File: src/rtl/fp_norm_seq.sv
// rtl/fp_norm_seq.sv - sequential byte-serial left normalizer for unnormalized mantissas
//
// Accepts an unnormalized mantissa/exponent pair and scans it one byte per cycle
// from the MSB with a single 8-bit leading-zero counter. It then left-shifts the
// mantissa so its MSB is 1 and lowers the exponent by the shift amount. The
// exponent saturates at 0 and raises o_uflow when it would go negative.
//
// Ports:
//   i_clk, i_rst_n       clock, asynchronous active-low reset
//   i_valid / o_ready    operand handshake (o_ready only in IDLE)
//   i_mant, i_exp        unnormalized mantissa and its biased exponent
//   o_valid / i_ready    result handshake (o_valid only in DONE)
//   o_mant, o_exp        normalized mantissa and adjusted exponent
//   o_lzc                total leading zeros (0..W)
//   o_zero, o_uflow      all-zero input flag, exponent underflow flag
module fp_norm_seq #(
    parameter int W     = 48,
    parameter int EXP_W = 10,
    parameter int LZ_W  = 7
) (
    input  logic             i_clk,
    input  logic             i_rst_n,
    input  logic             i_valid,
    output logic             o_ready,
    input  logic [W-1:0]     i_mant,
    input  logic [EXP_W-1:0] i_exp,
    output logic             o_valid,
    input  logic             i_ready,
    output logic [W-1:0]     o_mant,
    output logic [EXP_W-1:0] o_exp,
    output logic [LZ_W-1:0]  o_lzc,
    output logic             o_zero,
    output logic             o_uflow
);

    typedef enum logic [1:0] {S_IDLE, S_SCAN, S_SHIFT, S_DONE} state_t;

    localparam int NB = W / 8;
    localparam logic [2:0] K_LAST = 3'(NB - 1);
    // Common width for comparing the shift amount against the exponent.
    localparam int CMP_W = (EXP_W > LZ_W) ? EXP_W : LZ_W;

    state_t             r_state, w_next;
    logic [2:0]         r_k;
    logic [W-1:0]       r_mant;
    logic [EXP_W-1:0]   r_exp;
    logic [LZ_W-1:0]    r_lz;
    logic [W-1:0]       r_o_mant;
    logic [EXP_W-1:0]   r_o_exp;
    logic [LZ_W-1:0]    r_o_lzc;
    logic               r_o_zero;
    logic               r_o_uflow;

    logic [7:0]         w_byte;
    logic [3:0]         w_blz;
    logic [LZ_W-1:0]    w_lz;
    logic [CMP_W-1:0]   w_lz_ext;
    logic [CMP_W-1:0]   w_exp_ext;

    // Byte k counted from the MSB end of the latched mantissa.
    always_comb begin
        w_byte = 8'h00;
        for (int b = 0; b < NB; b++) begin
            if (r_k == 3'(b)) begin
                w_byte = r_mant[W-8-8*b +: 8];
            end
        end
    end

    // 8-bit leading-zero count; the highest set bit is visited last and wins.
    always_comb begin
        w_blz = 4'd8;
        for (int i = 0; i < 8; i++) begin
            if (w_byte[i]) begin
                w_blz = 4'(7 - i);
            end
        end
    end

    assign w_lz      = LZ_W'({r_k, 3'b000}) + LZ_W'(w_blz);
    assign w_lz_ext  = CMP_W'(r_lz);
    assign w_exp_ext = CMP_W'(r_exp);

    always_ff @(posedge i_clk or negedge i_rst_n) begin
        if (!i_rst_n) begin
            r_state <= S_IDLE;
        end else begin
            r_state <= w_next;
        end
    end

    always_comb begin
        w_next  = r_state;
        o_ready = 1'b0;
        o_valid = 1'b0;
        case (r_state)
            S_IDLE: begin
                o_ready = 1'b1;
                if (i_valid) w_next = S_SCAN;
            end
            S_SCAN: begin
                if (w_byte != 8'h00)  w_next = S_SHIFT;
                else if (r_k == K_LAST) w_next = S_DONE;
            end
            S_SHIFT: w_next = S_DONE;
            S_DONE: begin
                o_valid = 1'b1;
                if (i_ready) w_next = S_IDLE;
            end
            default: w_next = S_IDLE;
        endcase
    end

    always_ff @(posedge i_clk or negedge i_rst_n) begin
        if (!i_rst_n) begin
            r_k       <= '0;
            r_mant    <= '0;
            r_exp     <= '0;
            r_lz      <= '0;
            r_o_mant  <= '0;
            r_o_exp   <= '0;
            r_o_lzc   <= '0;
            r_o_zero  <= 1'b0;
            r_o_uflow <= 1'b0;
        end else begin
            case (r_state)
                S_IDLE: begin
                    if (i_valid) begin
                        r_mant <= i_mant;
                        r_exp  <= i_exp;
                        r_k    <= '0;
                    end
                end
                S_SCAN: begin
                    if (w_byte != 8'h00) begin
                        r_lz <= w_lz;
                    end else if (r_k != K_LAST) begin
                        r_k <= r_k + 3'd1;
                    end else begin
                        r_o_mant  <= '0;
                        r_o_exp   <= '0;
                        r_o_lzc   <= LZ_W'(W);
                        r_o_zero  <= 1'b1;
                        r_o_uflow <= 1'b0;
                    end
                end
                S_SHIFT: begin
                    r_o_mant <= r_mant << r_lz;
                    r_o_lzc  <= r_lz;
                    r_o_zero <= 1'b0;
                    if (w_lz_ext > w_exp_ext) begin
                        r_o_exp   <= '0;
                        r_o_uflow <= 1'b1;
                    end else begin
                        r_o_exp   <= EXP_W'(w_exp_ext - w_lz_ext);
                        r_o_uflow <= 1'b0;
                    end
                end
                default: ;
            endcase
        end
    end

    assign o_mant  = r_o_mant;
    assign o_exp   = r_o_exp;
    assign o_lzc   = r_o_lzc;
    assign o_zero  = r_o_zero;
    assign o_uflow = r_o_uflow;

endmodule

File: config.mk
export PLATFORM = asap7
export DESIGN_NAME = fp_norm_seq
export DESIGN_NICKNAME = d
export VERILOG_FILES = /design/src/rtl/fp_norm_seq.sv
export SDC_FILE = /design/constraint.sdc
export NUM_CORES = 1
export LEC_CHECK = 0
export BUFFER_PORTS_ARGS = -buffer_cell BUFx2_ASAP7_75t_R
export CORE_MARGIN = 3
export CORE_UTILIZATION = 57
export CORNER = TC
export DETAILED_ROUTE_END_ITERATION = 12
export PLACE_DENSITY_LB_ADDON = 0.2
export SLEW_MARGIN = 20
export SYNTH_ARGS = -nofsm -noshare
export SYNTH_HDL_FRONTEND = slang
export SYNTH_SLANG_ARGS = --single-unit
File: constraint.sdc
# times in ps, capacitances in fF
create_clock -name i_clk -period 500 [get_ports i_clk]
set_clock_uncertainty 20 [all_clocks]
set_input_delay 75 -clock i_clk [delete_from_list [all_inputs] [get_ports i_clk]]
set_output_delay 75 -clock i_clk [all_outputs]
set_load 0.5 [all_outputs]
Yosys cells after proc, flatten, opt, wreduce, memory -nomap -nowiden. Index checks and enable logic that the tools add are counted.

Equal/unequal tests: 15. Order comparisons: 1. Add/subtract/negate cells: 3. Shift-type cells: 1. Multiplexer cells: 42. Reductions and logical operators: 10.

Operators by type and width (count): $mux 48 (2); $pmux 48 s2 (1); $mux 8 (6); $shl 48x7->48 (1); $mux 4 (8); $mux 10 (3); $pmux 10 s2 (1); $mux 7 (2); $pmux 7 s2 (1); $gt 7x10->1 (1); $ne 2x2->1 const B (5); $sub 10x7->10 (1); $mux 3 (3); $mux 2 (4); $pmux 2 s4 (1); $reduce_bool 8->1 (1); $add 6x4->7 (1); $mux 1 (7); $eq 3x2->1 const B (2); $eq 3x3->1 const B (2); $ne 3x3->1 const B (2); $pmux 3 s2 (1); $reduce_and 3->1 (2); $eq 2x2->1 const B (2); 9 further kinds (12).

Output and inout port bits: 69. Logic and storage cells: 82. Bits of input ports: 62. Register bits: 137.

Depth between registers and ports, before layout. Gate-level depths: netlist of run 1.

Depth in word-level cells: 16. Mapped depth: 13.

Worst setup path after synthesis of run 1. OpenSTA, ideal clock, no wires.

Path type: reg2reg. Start: register r_lz[0]. End: register r_o_exp[7], in the netlist o_exp[7]. Setup time: 28.1 ps. Required time: 451.9 ps. Path buffers: 3. Path slack: 30.4 ps. Data arrival time: 421.4 ps. Period minus slack after synthesis: 469.6 ps. Cell stages (with the launch flop): 14. Cell sequence: DFFASRHQNx1 > INVx1 > BUFx2 > BUFx2 > BUFx2 > NAND2x1 > FAx1 > FAx1 > MAJx2 > MAJx2 > MAJx2 > MAJx2 > XNOR2x2 > OAI22x1.

Word-level cells in the longest chain between the ends: 3.

Ends and longest elaborated chain: from (decl) (line 47) `logic [LZ_W-1:0] r_lz;`; from (signal assigned) (line 136) `r_lz <= w_lz;`; $sub 10x7->10 or $gt 7x10->1 (tied branches) (line 155, 151); $mux 10 * (line 151) `if (w_lz_ext > w_exp_ext) begin`; $pmux 10 s2 * (line 126) `case (r_state)`; to (signal assigned) (line 155) `r_o_exp <= EXP_W'(w_exp_ext - w_lz_ext);`; to (decl) (line 49) `logic [EXP_W-1:0] r_o_exp;`.

Mark *: on every way between the ends. The rest lies on a longest branch, timed or not. A chain may end at the register's enable or synchronous reset.

Final worst setup path of run 1.
Start: register r_k[0]. End: register r_o_mant[18], in the netlist o_mant[18].

Word-level cells in the longest chain between the ends: 10.

Ends and longest elaborated chain: from (decl) (line 44) `logic [2:0] r_k;`; from (signal assigned) (line 138) `r_k <= r_k + 3'd1;`; $logic_not 3->1 (line 64) `if (r_k == 3'(b)) begin`; $mux 8 (6 in series) (line 64); $reduce_bool 8->1 (line 135) `if (w_byte != 8'h00) begin`; $ne 2x2->1 (no source line); $reduce_and 3->1 (no source line) *; to (signal assigned) (line 148) `r_o_mant <= r_mant << r_lz;`; to (decl) (line 48) `logic [W-1:0] r_o_mant;`.

Marks and branches as above.

==> metrics.md, run 1 <==
| Metric | Value |
|---|---|
| Status | finished clean |
| Seq/Total Area, Yosys | 0.3631 |
| Max Root-Sink Buffers | 2 |
| Max VDD drop | 6872 µV |
| Switching share of total power | 0.4516 |
| Syn Std Cell Area | roughly 140 µm² |
| Clock Latency Late Sink | approximately 86 ps |
| Logic pwr share | 0.666 |
| Layout fillers | approximately 1400 |
| CTS H-tree lvls | 4 |
| Hold Crit Class | primary input to asynchronous set/reset pin |
| Cells along the critical path | INVx1 > AND2x2 > AO33x2 > OR3x1 > OR5x1 > AO21x1 > BUFx3 > AO222x2 |
| Clock-pin slew on the worst setup and hold paths | around 18 ps |
| Final instance area | roughly 170 µm² |
| Hold Vio Cnt, Final | 0 |
| Crit-path max cell delay | 87 ps |
| Post-route ant nets | 0 |
| Crit Path Max Fanout | 32 |
| Area share of the largest cell type after synthesis | 0.3631 |
| IO Count | around 130 |
| Setup violations, final | 0 |
| Hpwl dp | ~3000 µm |
| Fin cells | between 1500 and 2000 |
| DR vias | 11940 |
| Period utilisation layout | 0.9311 |
| Clock Tree Root | BUFx4 |
| Multi-input gate area | about 79 µm² |
| Sequential power share | 0.226 |
| Internal | around 1.7 mW |
| Core area | ~240 µm² |
| CP Class | flip-flop to flip-flop |
| Fmax | about 2100 MHz |
| Congestion Overflow GR | 0 |
| Gate count of the mapped netlist | ~1100 |
| PwrDens | roughly 18000 nW/µm² |
| Clk sinks | approximately 140 |
| Top delay family on crit path | simple AND/OR/NAND/NOR gates |
| CP startpoint kind | flip-flop |
| Arr. time, crit path | 523 ps |
| Vias per inst | between 7 and 8 |
| Ys Warns | 1 |
| Setup_tns | 0 ps |
| First-pass iteration count of the detailed router | 5 |
| P_leak | about 110 nW |
| Die Y | ~22 µm |
| Psw | 1.375 mW |
| FF+latch count, synth | between 100 and 150 |
| Share of post-route cells with drive strength above 1 | 0.3470 |
| DP Cell Count | 1410 |
| Placed instance area | 157.5 µm² |
| Most frequent cells in the layout | BUFx2 (190), AO21x1 (139), DFFASRHQNx1 (137), TIEHIx1 (137), INVx1 (125) |
| First-pass GRT wire length | between 5000 and 6000 µm |
| Relative max-transition margin | 0.1335 |
| Seq. cell area | just over 50 µm² |
| CTS tree | built |
| Final-stage net count | roughly 1400 |
| WP data required | between 500 and 600 ps |
| Synth Area per Inst | roughly 0.13 µm² |
| Top cells by area, synth | DFFASRHQNx1 (36%), AO21x1 (8.5%), NOR2x1 (4.9%) |
| # DRC | 0 |
| Die Width | 21.84 µm |
| RSZ-0062 raised after global routing | false |
| Crit path buffers/inverters | 2 |
| Clk pwr share | 0.108 |
| Slowest CP cell | DFFASRHQNx1 |
| Die ar. | approximately 480 µm² |
| Fin. max-slew vios | 0 |
| Rows | 57 |
| Crit. End Element | flip-flop |
| Max cap viols | 0 |
| CTS buffer count | 17 |
| Vias in the first global route | around 10000 |
| Power Total | 3.046 mW |
| Placer congestion estimate | roughly 0.63 |
| M3 Wirelength | around 1900 µm |
| Ant. Diodes | 0 |
| Fin util | 0.6920 |
| Tmin final | about 470 ps |
| Initial DRC count | between 500 and 600 |
| M2 WL | 1318 µm |
| IO Port Bufs | 130 |
| DR WL M4 | 615 µm |
| Avg WL per Cell | between 2 and 3 µm |
| Initial core utilization | 0.5895 |
| Detailed-route wire length | 3952 µm |
| Yosys cell types | 41 |
| Area leader, netlist | DFFASRHQNx1 |
| Largest net degree at the start of global routing | 117 |
| Slew @ Worst Pin | roughly 280 ps |
| All-Layer GR Usage | 0.09563 |
| Most common cell after layout, fill and taps aside | BUFx2 |
| Area grow syn2layout | 17.40% |
## state kept, by name (all words and copies together) (netlist names)
signal,flops
o_mant,48
o_exp,10
r_lz,7
r_mant,48
o_zero,1
r_exp,10
o_lzc,7
o_uflow,1
r_state,2
r_k,3
## final timing paths
| kind | startpoint | depth (start not counted) | end | slack, ps |
|---|---|---|---|---|
| max | r_k[0] | 8 | o_mant[18] | 34 |
| min | i_rst_n | 2 | o_mant[20] | 4 |
| max reg2reg | r_k[0] | 8 | o_mant[18] | 34 |
| min reg2reg | o_exp[4] | 1 | o_exp[4] | 37 |
| max in group asynchronous | i_rst_n | 3 | r_k[1] | 312 |
| min in group i_clk | i_mant[10] | 3 | r_mant[10] | 5 |
## layer usage
layer,share of wire,up-vias,global-route usage
M7,0,-,0
M6,0,0,0
M5,0.039,0,0.02885
M4,0.16,103,0.03747
M3,0.47,1025,0.1856
M2,0.33,6478,0.2152
M1,-,4335,-
## per-stage QoR
stage,setup slack (ps),hold slack [ps]
global placement,50.08,36.89
floorplan,30.43,33.84
finish,34.47,3.728
CTS,42.42,2.759
global route,26.11,0.8041
detailed placement,46.86,37.29
## layout make-up
cell class	instances	share of cell area
tap	114	0.01980
clock buffer	18	0.02127
clock inverter	14	0.01441
inverter	126	0.03291
sequential	137	0.3093
multi-input combinational	744	0.4697
tie	137	0.03568
timing repair buffer	213	0.09698
## power groups by stage
stage                     Clock [mW]  Sequential, mW  Combinational (mW)
final                          0.328           0.689                2.03
after global routing           0.341           0.698                2.10
after floorplan                    0           0.654                1.70
after detailed placement           0           0.696                1.99
after global placement             0           0.693                1.97
after CTS                      0.329           0.689                2.00
## logic make-up (layout without fill, tap and decap cells)
| family | after synthesis | in the layout | share of synthesized area |
|---|---|---|---|
| buf+inv | 213 | 371 | 0.08521 |
| fa+ha+maj | 9 | 9 | 0.009275 |
| other cells | 1 | 137 | 0.0003058 |
| simple gates | 284 | 284 | 0.1783 |
| xor+xnor | 12 | 12 | 0.01345 |
| flops | 137 | 137 | 0.3631 |
| compound gates | 439 | 439 | 0.3504 |
## timing repair
item | CTS | global route
setup endpoints to repair | 0 | 0
setup buffers | 0 | 0
endpoints found under the hold margin | 88 | 0
hold buffers | 61 | 0
resized for setup | 0 | 0
## synthesized netlist by cell type, drive strengths merged
library cell and instances:
AOI221 3, AOI21 23, OA22 1, XNOR2 9
OR3 28, AO211 5, OR5 2, OR2 21
AO221 31, OA211 40, AO22 43, AOI22 4
AND3 18, NOR2 80, OA222 8, XOR2 3
AOI211 2, AO33 1, FA 2, NOR3 7
OAI22 13, INV 126, MAJ 7, AO32 46
AO21 139, BUF 87, DFFASRHQN 137, AND5 1
OA21 65, AND4 4, AND2 67, NAND2 56
TIEHI 1, OAI21 8, AO222 6, OA33 1
Power figures use the tool's default switching activity.
==> inputs of run 2 (changes only) <==
Settings changed: CORE_UTILIZATION 57 to 50.
==> run 2 against run 1 <==
Sequential power grew 0.6%. Routed wire length grew 0.51%. Sequential share of layout area shrank 0.23 points. Utilization shrank 8.2 points. Final cell count grew 1.3%. Combinational power is essentially flat. Non-clock buffer count grew 12. Critical path type unchanged.
==> metrics.md, run 2 (same netlist as run 1, synthesis figures left out) <==
| Metric | Value |
|---|---|
| Status | finished clean |
| Core area | between 200 and 300 µm² |
| GR Util M3 | 0.1718 |
| Most frequent cells in the layout | BUFx2 (195), AO21x1 (139), DFFASRHQNx1 (137), TIEHIx1 (137), INVx1 (125) |
| Crit Path Max Fanout | 41 |
| Vias per inst | roughly 8 |
| Clock Tree Root | BUFx4 |
| CTS tree | built |
| CP startpoint kind | flip-flop |
| First-pass GRT wire length | 5917 µm |
| # DRC | 0 |
| Hpwl dp | 3116 µm |
| Largest net degree at the start of global routing | 102 |
| Most Crowded Layer GR | M2 |
| Slew @ Worst Pin | approximately 210 ps |
| Rows | 61 |
| PwrDens | 18020 nW/µm² |
| R2r startpoint | r_k[0] |
| Sequential power share | 0.227 |
| Relative max-transition margin | 0.3339 |
| IO Count | between 100 and 150 |
| GRT M2 Usage | 0.1985 |
| Post-route ant nets | 0 |
| Area grow syn2layout | 18.28% |
| Vias in the first global route | approximately 10000 |
| Fin. max-slew vios | 0 |
| Psw | 1.343 mW |
| RSZ-0062 raised after global routing | false |
| All-Layer GR Usage | 0.08828 |
| Avg WL per Cell | roughly 2.6 µm |
| Most common cell after layout, fill and taps aside | BUFx2 |
| CP Class | flip-flop to flip-flop |
| Layout fillers | ~1600 |
| Hold Crit Class | primary input to flip-flop |
| Logic pwr share | 0.664 |
| Fmax | 2057 MHz |
| Hold Slack | 5.310 ps |
| WP data required | 558 ps |
| Switching share of total power | 0.4406 |
| Fin cells | about 1500 |
| DP Cell Count | 1424 |
| Hold_buf cts | between 60 and 70 |
| Die Width | roughly 23 µm |
| Hold Vio Cnt, Final | 0 |
| Congestion Overflow GR | 0 |
| Die Y | 22.91 µm |
| P_leak | approximately 120 nW |
| Placer congestion estimate | between 0.6 and 0.7 |
| Max Root-Sink Buffers | 2 |
| Tmin final | about 490 ps |
| Die ar. | around 530 µm² |
| Fin util | 0.6097 |
| R2R depth | 8 |
| Clk pwr share | 0.108 |
| Clock-pin slew on the worst setup and hold paths | ~16 ps |
| Crit. End Element | flip-flop |
| Setup violations, final | 0 |
| Final-stage net count | around 1500 |
| Clk sinks | between 100 and 150 |
| Worst Hold End | r_exp[6] |
| Share of post-route cells with drive strength above 1 | 0.3526 |
| CTS buffer count | 17 |
| Arr. time, crit path | 544 ps |
| Clock Latency Late Sink | 86 ps |
| Period utilisation layout | 0.9721 |
| Initial core utilization | 0.5155 |
| IO Port Bufs | 130 |
| Worst Hold Depth | 3 |
| Hold Startpoint | i_exp[6] |
| Initial DRC count | between 300 and 400 |
| Post-CTS Setup Repair Bufs | 0 |
| First-pass iteration count of the detailed router | 5 |
| Worst R2R Setup Slack | 14 ps |
| DR vias | approximately 12000 |
| CTS H-tree lvls | 4 |
| Max VDD drop | roughly 5600 µV |
| PostCTS Resize Cnt | 0 |
| Ant. Diodes | 0 |
| Multi-input gate area | a little under 80 µm² |
| Setup_tns | 0 ps |
| Internal | roughly 1.7 mW |
| R2R Path End | o_mant[18] |
| Detailed-route wire length | just under 4000 µm |
| Seq. cell area | 51.93 µm² |
| Max cap viols | 0 |
| M4 GRT Util | 0.03454 |
-- run 2: cell types whose count changed in the layout (fill, tap and decap cells not counted), sizes merged --
cell,before,now
CKINVDC,4,0
BUF,231,249
INV,136,134
-- run 2: critical path, stage by stage (launching register included) --
cell	delay, ps
DFFASRHQNx1	104
INVx1	54
AND2x2	42
AO33x2	43
OR3x1	38
OR5x1	55
AO21x1	31
BUFx6f	29
AO222x2	51
-- run 2: worst max path at each step --
stage	from	to	slack, ps	cells past startpoint
after floorplan	r_lz[0]	o_exp[7]	30	13
after global placement	r_k[0]	o_mant[19]	31	8
after detailed placement	r_k[0]	o_mant[19]	26	8
after CTS	r_k[0]	o_mant[19]	21	8
after global routing	r_k[0]	o_mant[19]	3	8
final	r_k[0]	o_mant[18]	14	8
-- run 2: per-layer routing --
metal  wire length [µm]  up-vias
M3                 1873      878
M6                    0        0
M4                  548       99
M7                    0        -
M2                 1404     6539
M5                  145        0
M1                    -     4359
-- run 2: power by group through the flow --
stage | combinational (mW) | sequential [mW] | clock (mW)
2_1_floorplan | 1.70 | 0.654 | 0
3_3_place_gp | 1.98 | 0.699 | 0
3_5_place_dp | 2.00 | 0.701 | 0
4_1_cts | 2.01 | 0.694 | 0.333
5_1_grt | 2.11 | 0.704 | 0.344
6_report | 2.03 | 0.693 | 0.331
-- run 2: through the flow --
step | power (mW) | area, µm² | setup slack [ps]
after floorplan | 2.357 | 149.0 | 30.43
after global placement | 2.679 | 158.3 | 31.01
after detailed placement | 2.696 | 158.3 | 25.67
after CTS | 3.034 | 168.0 | 21.28
after global routing | 3.154 | 169.2 | 2.723
final | 3.049 | 169.2 | 13.97
-- run 2: final cells by class --
class                           count  share of cell area
Sequential cell                   137              0.3070
Clock inverter                      8            0.004050
Inverter                          126             0.03266
Multi-Input combinational cell    744              0.4662
Clock buffer                       24             0.02706
Tie cell                          137             0.03542
Timing Repair Buffer              225              0.1066
Tap cell                          122             0.02103
==> inputs of run 3 (changes only) <==
Settings changed: PLACE_DENSITY set to 0.72, PLACE_DENSITY_LB_ADDON 0.2 to unset.
==> run 3 against run 2 <==
Sequential share of layout area barely moved. Register-to-register slack gained 21 ps. Via count rose by 0.82%. Maximum frequency is 4.5% higher. Critical path depth up 1. Hold slack lost 0.61 ps. Global-route usage about the same. Setup slack improved by 21 ps. Utilization decreased by 0.063 points. Sequential power is 1% lower. Sequential cell count is the same. Highest routed layer is now M7.
==> metrics.md, run 3 (same netlist as run 1, synthesis figures left out) <==
| Metric | Value |
|---|---|
| Initial DRC count | between 500 and 600 |
| Most frequent cells in the layout | BUFx2 (192), AO21x1 (139), DFFASRHQNx1 (137), TIEHIx1 (137), INVx1 (125) |
| Avg WL per Cell | ~2.6 µm |
| Logic pwr share | 0.669 |
| WP data required | about 560 ps |
| Hpwl dp | ~3000 µm |
| Largest net degree at the start of global routing | between 100 and 150 |
| CTS buffer count | 17 |
| M3 Wirelength | roughly 1800 µm |
| # DRC | 0 |
| Hold Vio Cnt, Final | 0 |
| Core area | 277.5 µm² |
| Area grow syn2layout | 18.15% |
| DR WL M4 | 542 µm |
| IO Count | about 130 |
| Die ar. | about 530 µm² |
| All-Layer GR Usage | 0.08804 |
| Slowest CP cell | DFFASRHQNx1 |
| Max Root-Sink Buffers | 2 |
| Status | finished clean |
| M2 WL | approximately 1400 µm |
| Worst Hold Depth | 3 |
| Post-route ant nets | 0 |
| Rows | 61 |
| CTS tree | built |
| Clock Tree Root | BUFx4 |
| Placer congestion estimate | about 0.65 |
| Arr. time, crit path | 522 ps |
| Vias per inst | between 7 and 8 |
| Crit-path max cell delay | around 83 ps |
| Cells along the critical path | BUFx6f > BUFx3 > OA211x2 > AO221x1 > OR3x1 > OR5x1 > AO21x1 > BUFx6f > AO222x2 |
| Ant. Diodes | 0 |
| Slew @ Worst Pin | between 200 and 300 ps |
| Critical path depth | 9 |
| Sequential power share | 0.224 |
| RSZ-0062 raised after global routing | false |
| Hold Crit Class | primary input to flip-flop |
| Fin. max-slew vios | 0 |
| First-pass iteration count of the detailed router | 4 |
| DR vias | between 10000 and 15000 |
| P_leak | roughly 110 nW |
| Setup_tns | 0 ps |
| Layout fillers | 1489 |
| CP startpoint kind | flip-flop |
| Share of post-route cells with drive strength above 1 | 0.3517 |
| Max VDD drop | 5020 µV |
| Max cap viols | 0 |
| Setup violations, final | 0 |
| First-pass GRT wire length | around 5900 µm |
| Placed instance area | around 160 µm² |
| Relative max-transition margin | 0.1671 |
| Clock-pin slew on the worst setup and hold paths | roughly 17 ps |
| Fmax | 2151 MHz |
| R2R depth | 9 |
| Most used cell along the critical path | BUFx6f |
| Crit Path Max Fanout | 40 |
| Switching share of total power | 0.4499 |
| Detailed-route wire length | 3976 µm |
| Internal | 1.680 mW |
| Tmin final | between 400 and 500 ps |
| Final-stage net count | around 1500 |
| CP Class | flip-flop to flip-flop |
| IO Port Bufs | 130 |
| PwrDens | about 18000 nW/µm² |
| Top delay family on crit path | compound AO/OA/AOI/OAI gates |
| Psw | about 1.4 mW |
| Most common cell after layout, fill and taps aside | BUFx2 |
| Crit. End Element | flip-flop |
| CTS H-tree lvls | 4 |
| Clk pwr share | 0.108 |
| Initial core utilization | 0.5155 |
| Congestion Overflow GR | 0 |
| Clk sinks | roughly 140 |
| Die Y | 22.91 µm |
| Die Width | 22.91 µm |
| Crit path buffers/inverters | 3 |
| Clock Latency Late Sink | 87 ps |
| Period utilisation layout | 0.9299 |
| Final instance area | 169.0 µm² |
| Vias in the first global route | 10390 |
run 3: metrics by stage:
step / utilization / setup WS [ps] / hold slack, ps / cells / power (mW)
after floorplan: - / 30.43 / 33.84 / 1231 / 2.357
after global placement: 0.5695 / 28.20 / 36.99 / 1422 / 2.674
after detailed placement: 0.5695 / 23.32 / 37.54 / 1422 / 2.690
after CTS: 0.6073 / 18.45 / 1.627 / 1516 / 3.026
after global routing: 0.6091 / 27.50 / 0.08836 / 1521 / 3.157
final: 0.6091 / 35.04 / 4.704 / 1521 / 3.054
run 3: power groups by stage:
| stage | sequential, mW | combinational, mW | clock, mW |
|---|---|---|---|
| after floorplan | 0.654 | 1.70 | 0 |
| after global placement | 0.692 | 1.98 | 0 |
| after detailed placement | 0.693 | 2.00 | 0 |
| after CTS | 0.686 | 2.01 | 0.330 |
| after global routing | 0.694 | 2.12 | 0.340 |
| final | 0.683 | 2.04 | 0.329 |
run 3: path summary, 6_finish.rpt:
kind / startpoint / end / slack, ps
hold reg to reg: o_exp[9] / o_exp[9] / 36
hold / removal: i_mant[22] / r_mant[22] / 5
setup reg to reg: r_k[0] / o_mant[19] / 35
min in group asynchronous: i_rst_n / o_exp[2] / 7
setup / recovery: r_k[0] / o_mant[19] / 35
max in group asynchronous: i_rst_n / o_mant[11] / 339
run 3: final cells by class:
| type | instances | area [µm²] | area share |
|---|---|---|---|
| inverter | 126 | 5.526 | 0.03270 |
| timing repair buffer | 223 | 17.13 | 0.1014 |
| clock buffer | 18 | 3.572 | 0.02114 |
| sequential | 137 | 51.93 | 0.3073 |
| tap | 122 | 3.558 | 0.02105 |
| clock inverter | 14 | 2.420 | 0.01432 |
| multi-input combinational | 744 | 78.88 | 0.4667 |
| tie | 137 | 5.992 | 0.03546 |
run 3: routing by layer:
layer  up-vias  global-route usage  share of wire
M7           -                   0        0.00050
M4         129             0.03060           0.14
M1        4355                   -              -
M5           4             0.02792          0.044
M2        6474              0.2077           0.36
M3        1008              0.1645           0.45
M6           2                   0        0.00025
run 3: tightest hold or removal path: cells and delay by family:
family	cells	cell delay, ps
buffers and inverters	2	32
AOI/OAI and AO/OA	1	19
run 3: what timing repair did:
action                                 4_1_cts  5_1_grt
hold buffers                                62        1
setup endpoints to repair                    0        5
gates resized for setup                      0        0
setup buffers                                0        4
endpoints found under the hold margin       67        6
